==> src/rtl/match_run_logger.sv <==
// Measures runs of consecutive z=1 samples and queues each finished run length
// in a small first-word-fall-through FIFO, with a run counter and sticky drop flag.
//
//   state | meaning
//   IDLE  | waiting for z=1 to start a run
//   RUN   | counting edges with z=1; z=0 closes the run and pushes its length
module match_run_logger #(
  parameter int DEPTH = 4,
  parameter int LEN_W = 8
) (
  input  logic             Clock,
  input  logic             Resetn,
  input  logic             z,
  input  logic             rec_ready,
  input  logic             clr_ovf,
  output logic             rec_valid,
  output logic [LEN_W-1:0] rec_len,
  output logic [7:0]       run_count,
  output logic             overflow,
  output logic             busy
);

  localparam int AW = $clog2(DEPTH);
  localparam logic [AW:0] FULL_CNT = (AW + 1)'(DEPTH);
  localparam logic [LEN_W-1:0] LEN_MAX = {LEN_W{1'b1}};

  typedef enum logic {S_IDLE, S_RUN} state_t;

  state_t           state, state_nxt;
  logic [LEN_W-1:0] len_cnt;
  logic [LEN_W-1:0] mem [DEPTH];
  logic [AW-1:0]    wr_ptr, rd_ptr;
  logic [AW:0]      count;
  logic             push, pop, full, wr_en, drop;

  always_ff @(posedge Clock or negedge Resetn) begin
    if (!Resetn) state <= S_IDLE;
    else         state <= state_nxt;
  end

  always_comb begin
    state_nxt = state;
    case (state)
      S_IDLE:  if (z)  state_nxt = S_RUN;
      S_RUN:   if (!z) state_nxt = S_IDLE;
      default: state_nxt = S_IDLE;
    endcase
  end

  always_comb begin
    busy = (state == S_RUN);
    push = (state == S_RUN) && !z;
  end

  // A full FIFO still accepts a push when the head is leaving on the same edge.
  assign full      = (count == FULL_CNT);
  assign rec_valid = (count != '0);
  assign pop       = rec_valid && rec_ready;
  assign wr_en     = push && (!full || pop);
  assign drop      = push && full && !pop;
  assign rec_len   = rec_valid ? mem[rd_ptr] : '0;

  always_ff @(posedge Clock or negedge Resetn) begin
    if (!Resetn) begin
      len_cnt <= '0;
    end else if (state == S_IDLE && z) begin
      len_cnt <= LEN_W'(1);
    end else if (state == S_RUN && z && len_cnt != LEN_MAX) begin
      len_cnt <= len_cnt + 1'b1;
    end
  end

  always_ff @(posedge Clock) begin
    if (wr_en) mem[wr_ptr] <= len_cnt;
  end

  always_ff @(posedge Clock or negedge Resetn) begin
    if (!Resetn) begin
      wr_ptr <= '0;
      rd_ptr <= '0;
      count  <= '0;
    end else begin
      if (wr_en) wr_ptr <= wr_ptr + 1'b1;
      if (pop)   rd_ptr <= rd_ptr + 1'b1;
      case ({wr_en, pop})
        2'b10:   count <= count + 1'b1;
        2'b01:   count <= count - 1'b1;
        default: count <= count;
      endcase
    end
  end

  // A drop on the same edge as clr_ovf wins so no lost record goes unreported.
  always_ff @(posedge Clock or negedge Resetn) begin
    if (!Resetn) begin
      run_count <= '0;
      overflow  <= 1'b0;
    end else begin
      if (push)         run_count <= run_count + 1'b1;
      if (drop)         overflow  <= 1'b1;
      else if (clr_ovf) overflow  <= 1'b0;
    end
  end

endmodule

==> config.mk <==
export PLATFORM = ihp-sg13g2
export DESIGN_NAME = match_run_logger
export DESIGN_NICKNAME = d
export VERILOG_FILES = /design/src/rtl/match_run_logger.sv
export SDC_FILE = /design/constraint.sdc
export NUM_CORES = 1
export LEC_CHECK = 0
export ABC_AREA = 1
export BUFFER_PORTS_ARGS = -buffer_cell sg13g2_buf_2
export CAP_MARGIN = 20
export CORE_ASPECT_RATIO = 2
export CORE_MARGIN = 20
export CORE_UTILIZATION = 45
export CTS_CLUSTER_SIZE = 8
export DETAILED_ROUTE_END_ITERATION = 12
export GPL_ROUTABILITY_DRIVEN = 1
export HOLD_SLACK_MARGIN = 0.1
export PLACE_DENSITY_LB_ADDON = 0.12
export SYNTH_ARGS = -nofsm -noshare
export SYNTH_HDL_FRONTEND = slang
export SYNTH_SLANG_ARGS = --single-unit
==> constraint.sdc <==
create_clock -name Clock -period 3.27 [get_ports Clock]
set_input_delay 0.654 -clock Clock [delete_from_list [all_inputs] [get_ports Clock]]
set_output_delay 0.654 -clock Clock [all_outputs]
set_load 0.1 [all_outputs]
==> qor.yml, run 1 <==
pwr:
  peakVddDrop_uv: 5100
  p_leak_nw: 308
  power_density_mw_per_mm2: 531
  total_power_mw: 3.29
timing:
  finalSetupViolations: 0
  finalClockSkew_ns: 0.00816
  slew_headroom_pct: 86.5
  period_needed_ns: 2.08
  finalCritPeriodShare_pct: 63.5
  timing.fmax_mhz: 481
  maxSlewViolCount: 0
  rsz0062_at_grt: "no"
  tightest_slew_ns: 0.339
  final-hold-violation-count: 0
  fin_setup_tns_ns: 0
  timing.hold.ws_ns: 0.274
  drv_fanout: 1
grt:
  grt_max_degree: 17
  grtUsageTotal_pct: 5.94
  grt-ovfl-total: 0
  grt_pass1_wl_mm: 13.6
  antenna_found_initial: 0
  grt_pass1_vias: 2101
setup_path:
  critPathKind: "flop to primary output"
  path_cells: "inv_1 -> buf_1 -> buf_1 -> a21oi_1 -> o21ai_1 -> a21oi_1 -> buf_2"
  cp_top_family: "buffers and inverters"
  cp_slowest_cell: "dfrbpq_1"
  critPathMaxFanout: 8
  start_kind: "flop"
  worst-path-stages: 7
  cp_num_buf_inv: 4
  crit_arrival_ns: 1.42
  rrSetupSlack_ns: 1.93
  reg2regPathDepth: 8
  cp.required_ns: 2.62
  max_stage_delay_ns: 0.23
  cp-end-kind: "primary output"
die:
  pin_count: 24
  die_width_um: 114
  die_area_mm2: 0.0216
  start_util_pct: 46.9
  rows: 38
  n_tap_cell: 0
  die_y_um: 189
  core_mm2: 0.0106
drt:
  wl_per_cell_um: 21.5
  antenna_left: 0
  first_iter_violations: 92
  drtPass1Iterations: 4
  drc: 0
  routed_wl_mm: 8.58
  num_vias: 2151
  vias_per_cell: 5.40
layout:
  final_common_cell: "nand2_1"
  drive_above_1_share_pct: 11.8
  multiInputGateArea_mm2: 0.00186
  register_area_mm2: 0.00279
  nNetsFinal: 398
  num_antenna_cells: 0
  syn2layout_area_growth_pct: 24.6
  fin_util_pct: 58.4
  final_cell_mix: "61 x nand2_1, 57 x dfrbpq_1, 44 x o21ai_1, 41 x inv_1, 32 x tiehi"
  nFillCells: 605
  final_cells: 398
placement:
  port_buffers: 23
  dp.cells: 374
  dp_hpwl_mm: 6.68
  gp_congestion: 0.510
yosys:
  syn_area_per_cell_um2: 15.9
  ys_seq_area_share_pct: 56.1
  synthDistinctLibCells: 21
  synth-seq-cells: 57
  postSynthCellCount: 313
  synth_area_mm2: 0.00498
  yosysWarnings: 1
clocking:
  cts-buffers-inserted: 17
  clock_sinks: 57
  cts.clk_slew.worst_paths_ns: 0.03
  cts_tree: "done"
  cts_hold_buf: 0
  cts_resized: 0
  htree_num_levels: 4
  clock_latency_ns: 0.29
  clockBufferDepth: 2
  postCtsSetupBuffers: 0
  cts-root-buf: "buf_8"
worst_hold_path:
  min_path_cells: 1
  hold_path.class: "flop to flop"
status:
  violations: "fanout limit"
  status: "finished, violations left"
run:
  maxCapViolCount: 0
==> final timing paths <==
path,start,to
max,rd_ptr[0],rec_len[5]
min,run_count[7],run_count[7]
max reg2reg,busy,mem[3][1]
min reg2reg,run_count[7],run_count[7]
max in group asynchronous,Resetn,len_cnt[4]
min in group asynchronous,Resetn,count[0]
==> registers in the layout (all words and copies together) (netlist names) <==
register	cells
busy	1
overflow	1
wr_ptr	2
len_cnt	8
run_count	8
mem	32
rd_ptr	2
count	3
==> through the flow <==
stage,cell area (um2),worst slack [ns]
after detailed placement,5410,1.43
final,6200,1.19
after CTS,6200,1.18
after global routing,6200,1.01
after floorplan,5200,1.14
after global placement,5410,1.44
==> report_power, final <==
part / internal (mW) / switching (mW)
clock network: 0.736 / 0.264
registers: 1.24 / 0.0998
logic: 0.242 / 0.711
total: 2.22 / 1.07
==> logic make-up (layout without fill, tap and decap cells) <==
family | Yosys count | after routing | synth area share, %
simple gates | 134 | 134 | 22.1
compound gates | 63 | 63 | 11.5
flops | 57 | 57 | 56.1
buf+inv | 45 | 99 | 6.31
xor+xnor | 13 | 13 | 3.79
other cells | 1 | 32 | 0.146
==> layout make-up <==
class | instances | area share (%)
clock buffers | 17 | 12.1
clock inverters | 7 | 0.615
inverters | 34 | 2.99
multi-input cells | 210 | 30.0
flip-flops and latches | 57 | 45.1
tie cells | 32 | 3.75
repair buffers | 41 | 5.47
==> cells in the mapped netlist <==
cell | count | area [um2]
dfrbpq_1 | 57 | 2790
xor2_1 | 5 | 72.6
nor2b_1 | 5 | 45.4
nand3_1 | 19 | 172
inv_1 | 34 | 185
buf_4 | 4 | 58.1
nor3_2 | 1 | 16.3
nand2b_1 | 18 | 163
a21oi_1 | 19 | 172
buf_2 | 2 | 18.1
buf_8 | 1 | 23.6
tiehi | 1 | 7.26
o21ai_1 | 44 | 399
nor2_1 | 15 | 109
nand2_2 | 3 | 32.7
nor2_2 | 3 | 32.7
xnor2_1 | 8 | 116
nand2_1 | 61 | 443
buf_1 | 4 | 29.0
nand4_1 | 3 | 32.7
nor3_1 | 6 | 54.4
==> routing by layer <==
metal | track usage, % | routed length [um] | vias up
Metal2 | 16.7 | 5390 | 943
Metal3 | 7.89 | 3130 | 20
Metal1 | - | - | 1188
Metal4 | 0 | 55 | 0
Metal5 | 0 | 0 | -
(Power assumes the default switching activity.)
==> run 2, diff against run 1 <==
--- a/config.mk
+++ b/config.mk
@@ -5,7 +5,7 @@
 export SDC_FILE = /design/constraint.sdc
 export NUM_CORES = 1
 export LEC_CHECK = 0
-export ABC_AREA = 1
+export ABC_AREA = 0
 export BUFFER_PORTS_ARGS = -buffer_cell sg13g2_buf_2
 export CAP_MARGIN = 20
 export CORE_ASPECT_RATIO = 2
==> constraint.sdc (replaced) <==
create_clock -name Clock -period 1.9 [get_ports Clock]
set_input_delay 0.38 -clock Clock [delete_from_list [all_inputs] [get_ports Clock]]
set_output_delay 0.38 -clock Clock [all_outputs]
set_load 0.1 [all_outputs]
==> qor.yml, run 2 <==
layout:
  final_cell_mix: "57 x dfrbpq_1, 34 x mux2_1, 32 x tiehi, 24 x buf_2"
  reg_top3: "mem x32, len_cnt x8, run_count x8"
  drive_above_1_share_pct: 15.8
  final_cells: 304
  num_antenna_cells: 0
  nFillCells: 553
  syn2layout_area_growth_pct: 23.9
  final_common_cell: "dfrbpq_1"
  regMostFlops: "mem"
  design_area_mm2: 0.00616
  largest_reg_flops: 32
  nNetsFinal: 304
setup_path:
  regToRegStartpoint: "busy"
  r2r-end: "mem[2][4]"
  cp-end-kind: "primary output"
  critPathMaxFanout: 8
  reg2regPathDepth: 5
  critPathKind: "flop to primary output"
  crit_arrival_ns: 1.33
  cp.required_ns: 1.52
  rrSetupSlack_ns: 0.61
  start_kind: "flop"
yosys:
  synth_area_mm2: 0.00497
  synth_compound_area_share_pct: 4.31
  synth_area_leaders: "dfrbpq_1 56%, mux2_1 12%, mux4_1 6.1%, xnor2_1 2.9%, nor2b_1 2.0%"
  synth-seq-cells: 57
  yosysWarnings: 1
  synth.mux.area_fraction_pct: 18.5
  ys_seq_area_share_pct: 56.2
  synth_top_cell_area_share_pct: 56.2
  yosys.area_share.xor_xnor_pct: 3.80
  synth_top_area_cell: "dfrbpq_1"
  postSynthCellCount: 221
  synth_flop_cell: "dfrbpq_1"
  yosys.area_share.simple_pct: 12.3
  synth_common_cells: "57 x dfrbpq_1, 34 x mux2_1, 11 x nand2_1, 11 x nor2b_1"
  synth_comb_area_leader: "multiplexers"
  syn_area_per_cell_um2: 22.5
  synthDistinctLibCells: 34
  synth.most_common_cell: "dfrbpq_1"
pwr:
  clkPwrFrac_pct: 34.4
  power_frac_comb_pct: 22.0
  peakVddDrop_uv: 6270
  p_leak_nw: 321
  p_sw_share_pct: 25.0
  total_power_mw: 5.00
  power_density_mw_per_mm2: 812
  switching_power_mw: 1.25
  power_frac_seq_pct: 43.6
  internal_power_mw: 3.75
drt:
  first_iter_violations: 80
  drtPass1Iterations: 3
  num_vias: 1750
  drc: 0
  antenna_left: 0
  wl_per_cell_um: 26.5
  routed_wl_mm: 8.07
  vias_per_cell: 5.76
placement:
  dp_hpwl_mm: 5.98
  dpl-instance-area_mm2: 0.00537
  gp_congestion: 0.470
  dp.cells: 280
  port_buffers: 23
  dp_slack_ns: 0.427
timing:
  fin_setup_tns_ns: 0
  tightest_slew_ns: 0.313
  finalClockSkew_ns: 0.00315
  final-hold-violation-count: 0
  rsz0062_at_grt: "no"
  finalSetupViolations: 0
  period_needed_ns: 1.71
  drv_fanout: 1
  setup_slack_ns: 0.193
  finalCritPeriodShare_pct: 89.8
  slew_headroom_pct: 87.5
  maxSlewViolCount: 0
  timing.fmax_mhz: 586
grt:
  antenna_found_initial: 0
  grt_pass1_wl_mm: 12.6
  grtUsageTotal_pct: 5.62
  grt_max_degree: 17
  grt_pass1_vias: 1816
  grt-ovfl-total: 0
worst_hold_path:
  hold_start: "clr_ovf"
  hold_path.class: "input port to flop"
  min_path_cells: 2
  whs_endpoint: "overflow"
clocking:
  cts-buffers-inserted: 17
  cts_hold_buf: 0
  htree_num_levels: 4
  clock_latency_ns: 0.29
  clock_sinks: 57
  postCtsSetupBuffers: 0
  cts-root-buf: "buf_8"
  clockBufferDepth: 2
  cts.clk_slew.worst_paths_ns: 0.03
  cts_tree: "done"
  cts_resized: 0
die:
  die_y_um: 189
  core_mm2: 0.0106
  rows: 38
  pin_count: 24
  n_tap_cell: 0
  die_width_um: 114
  die_area_mm2: 0.0216
  start_util_pct: 46.8
status:
  violations: "fanout limit"
  status: "finished, violations left"
run:
  maxCapViolCount: 0
run 2: cell count changes after synthesis, sizes merged, moves of 10 or more:
cell	before	now
nor2	18	8
mux2	0	34
inv	34	10
o21ai	44	10
nand3	19	8
a21oi	19	6
nand2b	18	2
nand2	64	12
run 2: stage by stage:
step	utilization (%)	hold WS (ns)
global route	58.0	0.227
floorplan	-	0.287
global placement	50.6	0.277
CTS	58.0	0.223
detailed placement	50.6	0.280
finish	58.0	0.239
run 2: worst max-delay path: stages (launching register included):
cell	delay, ns
dfrbpq_1	0.25
buf_2	0.23
mux4_1	0.27
nor2b_1	0.08
buf_2	0.21
run 2: cell type report:
type	count	area [um2]	area share, %
timing repair buffer	42	356	5.78
tie	32	232	3.77
inverter	10	54.4	0.884
sequential	57	2790	45.4
clock buffer	17	749	12.2
clock inverter	7	38.1	0.619
multi-input combinational	139	1930	31.4
run 2: power by group through the flow:
stage          Clock, mW  Sequential (mW)  Combinational (mW)
3_3_place_gp           0             2.19                1.10
5_1_grt             1.80             2.21                1.16
6_report            1.72             2.18                1.10
3_5_place_dp           0             2.20                1.11
2_1_floorplan          0             2.35               0.740
4_1_cts             1.74             2.18                1.11
run 2: how the worst max path moves through the flow:
stage	startpoint	slack, ns	to	cells after the start
floorplan	rd_ptr[0]	0.34	rec_len[0]	3
global placement	z	0.43	run_count[7]	6
detailed placement	z	0.43	mem[2][4]	6
CTS	rd_ptr[0]	0.16	rec_len[0]	4
global route	rd_ptr[0]	0.11	rec_len[7]	4
finish	rd_ptr[0]	0.19	rec_len[0]	4
run 2: cells by family after synthesis:
logic type      after synthesis
compound gates               21
xor+xnor                     13
buf+inv                      24
flops                        57
mux                          42
other cells                   1
simple gates                 63
run 2: per-layer routing:
metal / global-route usage, % / vias up / wire length, um
Metal1: - / 964 / -
Metal2: 15.7 / 776 / 5060
Metal3: 7.54 / 10 / 2960
Metal4: 0 / 0 / 47
Metal5: 0 / - / 0
==> run 3, diff against run 2 <==
==> constraint.sdc (replaced) <==
create_clock -name Clock -period 2 [get_ports Clock]
set_input_delay 0.4 -clock Clock [delete_from_list [all_inputs] [get_ports Clock]]
set_output_delay 0.4 -clock Clock [all_outputs]
set_load 0.1 [all_outputs]
==> qor.yml, run 3 (same netlist as run 2, synthesis figures left out) <==
clocking:
  cts-buffers-inserted: 17
  clockBufferDepth: 2
  cts-root-buf: "buf_8"
  cts_hold_buf: 0
  clock_latency_ns: 0.29
  cts_tree: "done"
  postCtsSetupBuffers: 0
  cts_resized: 0
  clock_sinks: 57
  htree_num_levels: 4
  cts.clk_slew.worst_paths_ns: 0.03
die:
  core_mm2: 0.0106
  die_width_um: 114
  rows: 38
  start_util_pct: 46.8
  pin_count: 24
  die_y_um: 189
  n_tap_cell: 0
  die_area_mm2: 0.0216
drt:
  first_iter_violations: 157
  drtPass1Iterations: 4
  antenna_left: 0
  vias_per_cell: 5.98
  wl_per_cell_um: 26.6
  num_vias: 1824
  routed_wl_mm: 8.13
  drc: 0
grt:
  grt_max_degree: 17
  grt-ovfl-total: 0
  antenna_found_initial: 0
  grt_pass1_wl_mm: 12.8
  grt_pass1_vias: 1899
  grtUsagemetal2_pct: 15.9
  grt_use_metal4_pct: 0
  top_usage_layer: "Metal2"
  grt_use_metal3_pct: 7.70
  grtUsageTotal_pct: 5.70
worst_hold_path:
  hold_start: "clr_ovf"
  whs_endpoint: "overflow"
  min_path_cells: 2
  hold_path.class: "input port to flop"
timing:
  finalCritPeriodShare_pct: 86.5
  finalClockSkew_ns: 0.00795
  rsz0062_at_grt: "no"
  timing.hold.ws_ns: 0.253
  finalSetupViolations: 0
  fin_setup_tns_ns: 0
  maxSlewViolCount: 0
  drv_fanout: 1
  timing.fmax_mhz: 578
  setup_slack_ns: 0.270
  final-hold-violation-count: 0
  period_needed_ns: 1.73
  tightest_slew_ns: 0.327
  slew_headroom_pct: 86.9
setup_path:
  cp_top_family: "buffers and inverters"
  r2r-end: "mem[1][7]"
  cp_slowest_cell: "mux4_1"
  path_common_cell: "buf_2"
  max_stage_delay_ns: 0.22
  crit_arrival_ns: 1.33
  critPathMaxFanout: 8
  path_cells: "buf_2 -> buf_1 -> mux4_1 -> nor2b_1 -> buf_2"
  rrSetupSlack_ns: 0.71
  cp-end-kind: "primary output"
  reg2regPathDepth: 5
  cp_num_buf_inv: 3
  critPathKind: "flop to primary output"
  start_kind: "flop"
  regToRegStartpoint: "count[2]"
  cp.required_ns: 1.60
layout:
  multiInputGateArea_mm2: 0.00193
  reg_top3: "mem x32, len_cnt x8, run_count x8"
  nNetsFinal: 305
  final_cell_mix: "57 x dfrbpq_1, 34 x mux2_1, 32 x tiehi, 24 x buf_2, 19 x buf_1"
  final_common_cell: "dfrbpq_1"
  largest_reg_flops: 32
  num_antenna_cells: 0
  fin_util_pct: 58.0
  design_area_mm2: 0.00616
  final_cells: 305
  drive_above_1_share_pct: 15.4
  syn2layout_area_growth_pct: 23.9
  register_area_mm2: 0.00279
  nFillCells: 559
  regMostFlops: "mem"
status:
  violations: "fanout limit"
  status: "finished, violations left"
pwr:
  power_density_mw_per_mm2: 772
  total_power_mw: 4.76
  peakVddDrop_uv: 5460
  p_leak_nw: 320
placement:
  dp_slack_ns: 0.486
  gp_congestion: 0.468
  dp_hpwl_mm: 5.92
  dp.cells: 281
  dpl-instance-area_mm2: 0.00537
  port_buffers: 23
run:
  maxCapViolCount: 0
==> run 3: cell count changes in the layout (fill, tap and decap cells not counted) <==
cell | before | now
buf_4 | 1 | 0
buf_1 | 17 | 19
==> run 3: worst register-to-register path, stage delays in order, from the launching register on <==
cell	delay [ns]
dfrbpq_1	0.26
nor2b_1	0.18
a21oi_2	0.14
nand3b_1	0.07
buf_1	0.28
mux2_1	0.23
==> run 3: worst max-delay path by stage <==
stage | start | end | slack (ns) | depth (start not counted)
2_1_floorplan | rd_ptr[0] | rec_len[0] | 0.42 | 3
3_3_place_gp | z | run_count[7] | 0.50 | 6
3_5_place_dp | z | mem[1][7] | 0.49 | 6
4_1_cts | rd_ptr[0] | rec_len[5] | 0.24 | 5
5_1_grt | rd_ptr[0] | rec_len[5] | 0.18 | 5
6_report | rd_ptr[0] | rec_len[5] | 0.27 | 5
==> run 3: where the power goes <==
| part | total, mW | switching (mW) | internal, mW |
|---|---|---|---|
| combinational | 1.06 | 0.614 | 0.449 |
| sequential | 2.06 | 0.148 | 1.91 |
| clock | 1.63 | 0.428 | 1.20 |
| total | 4.76 | 1.19 | 3.56 |
==> run 3: area by class of cell <==
type | instances | area share (%)
inverters | 10 | 0.884
flip-flops and latches | 57 | 45.4
clock inverters | 7 | 0.619
repair buffers | 43 | 5.78
tie cells | 32 | 3.77
multi-input cells | 139 | 31.4
clock buffers | 17 | 12.2
==> run 3: routing by layer <==
metal | up-vias | wire length [um]
Metal5 | - | 0
Metal4 | 0 | 42
Metal3 | 16 | 3050
Metal2 | 837 | 5030
Metal1 | 971 | -
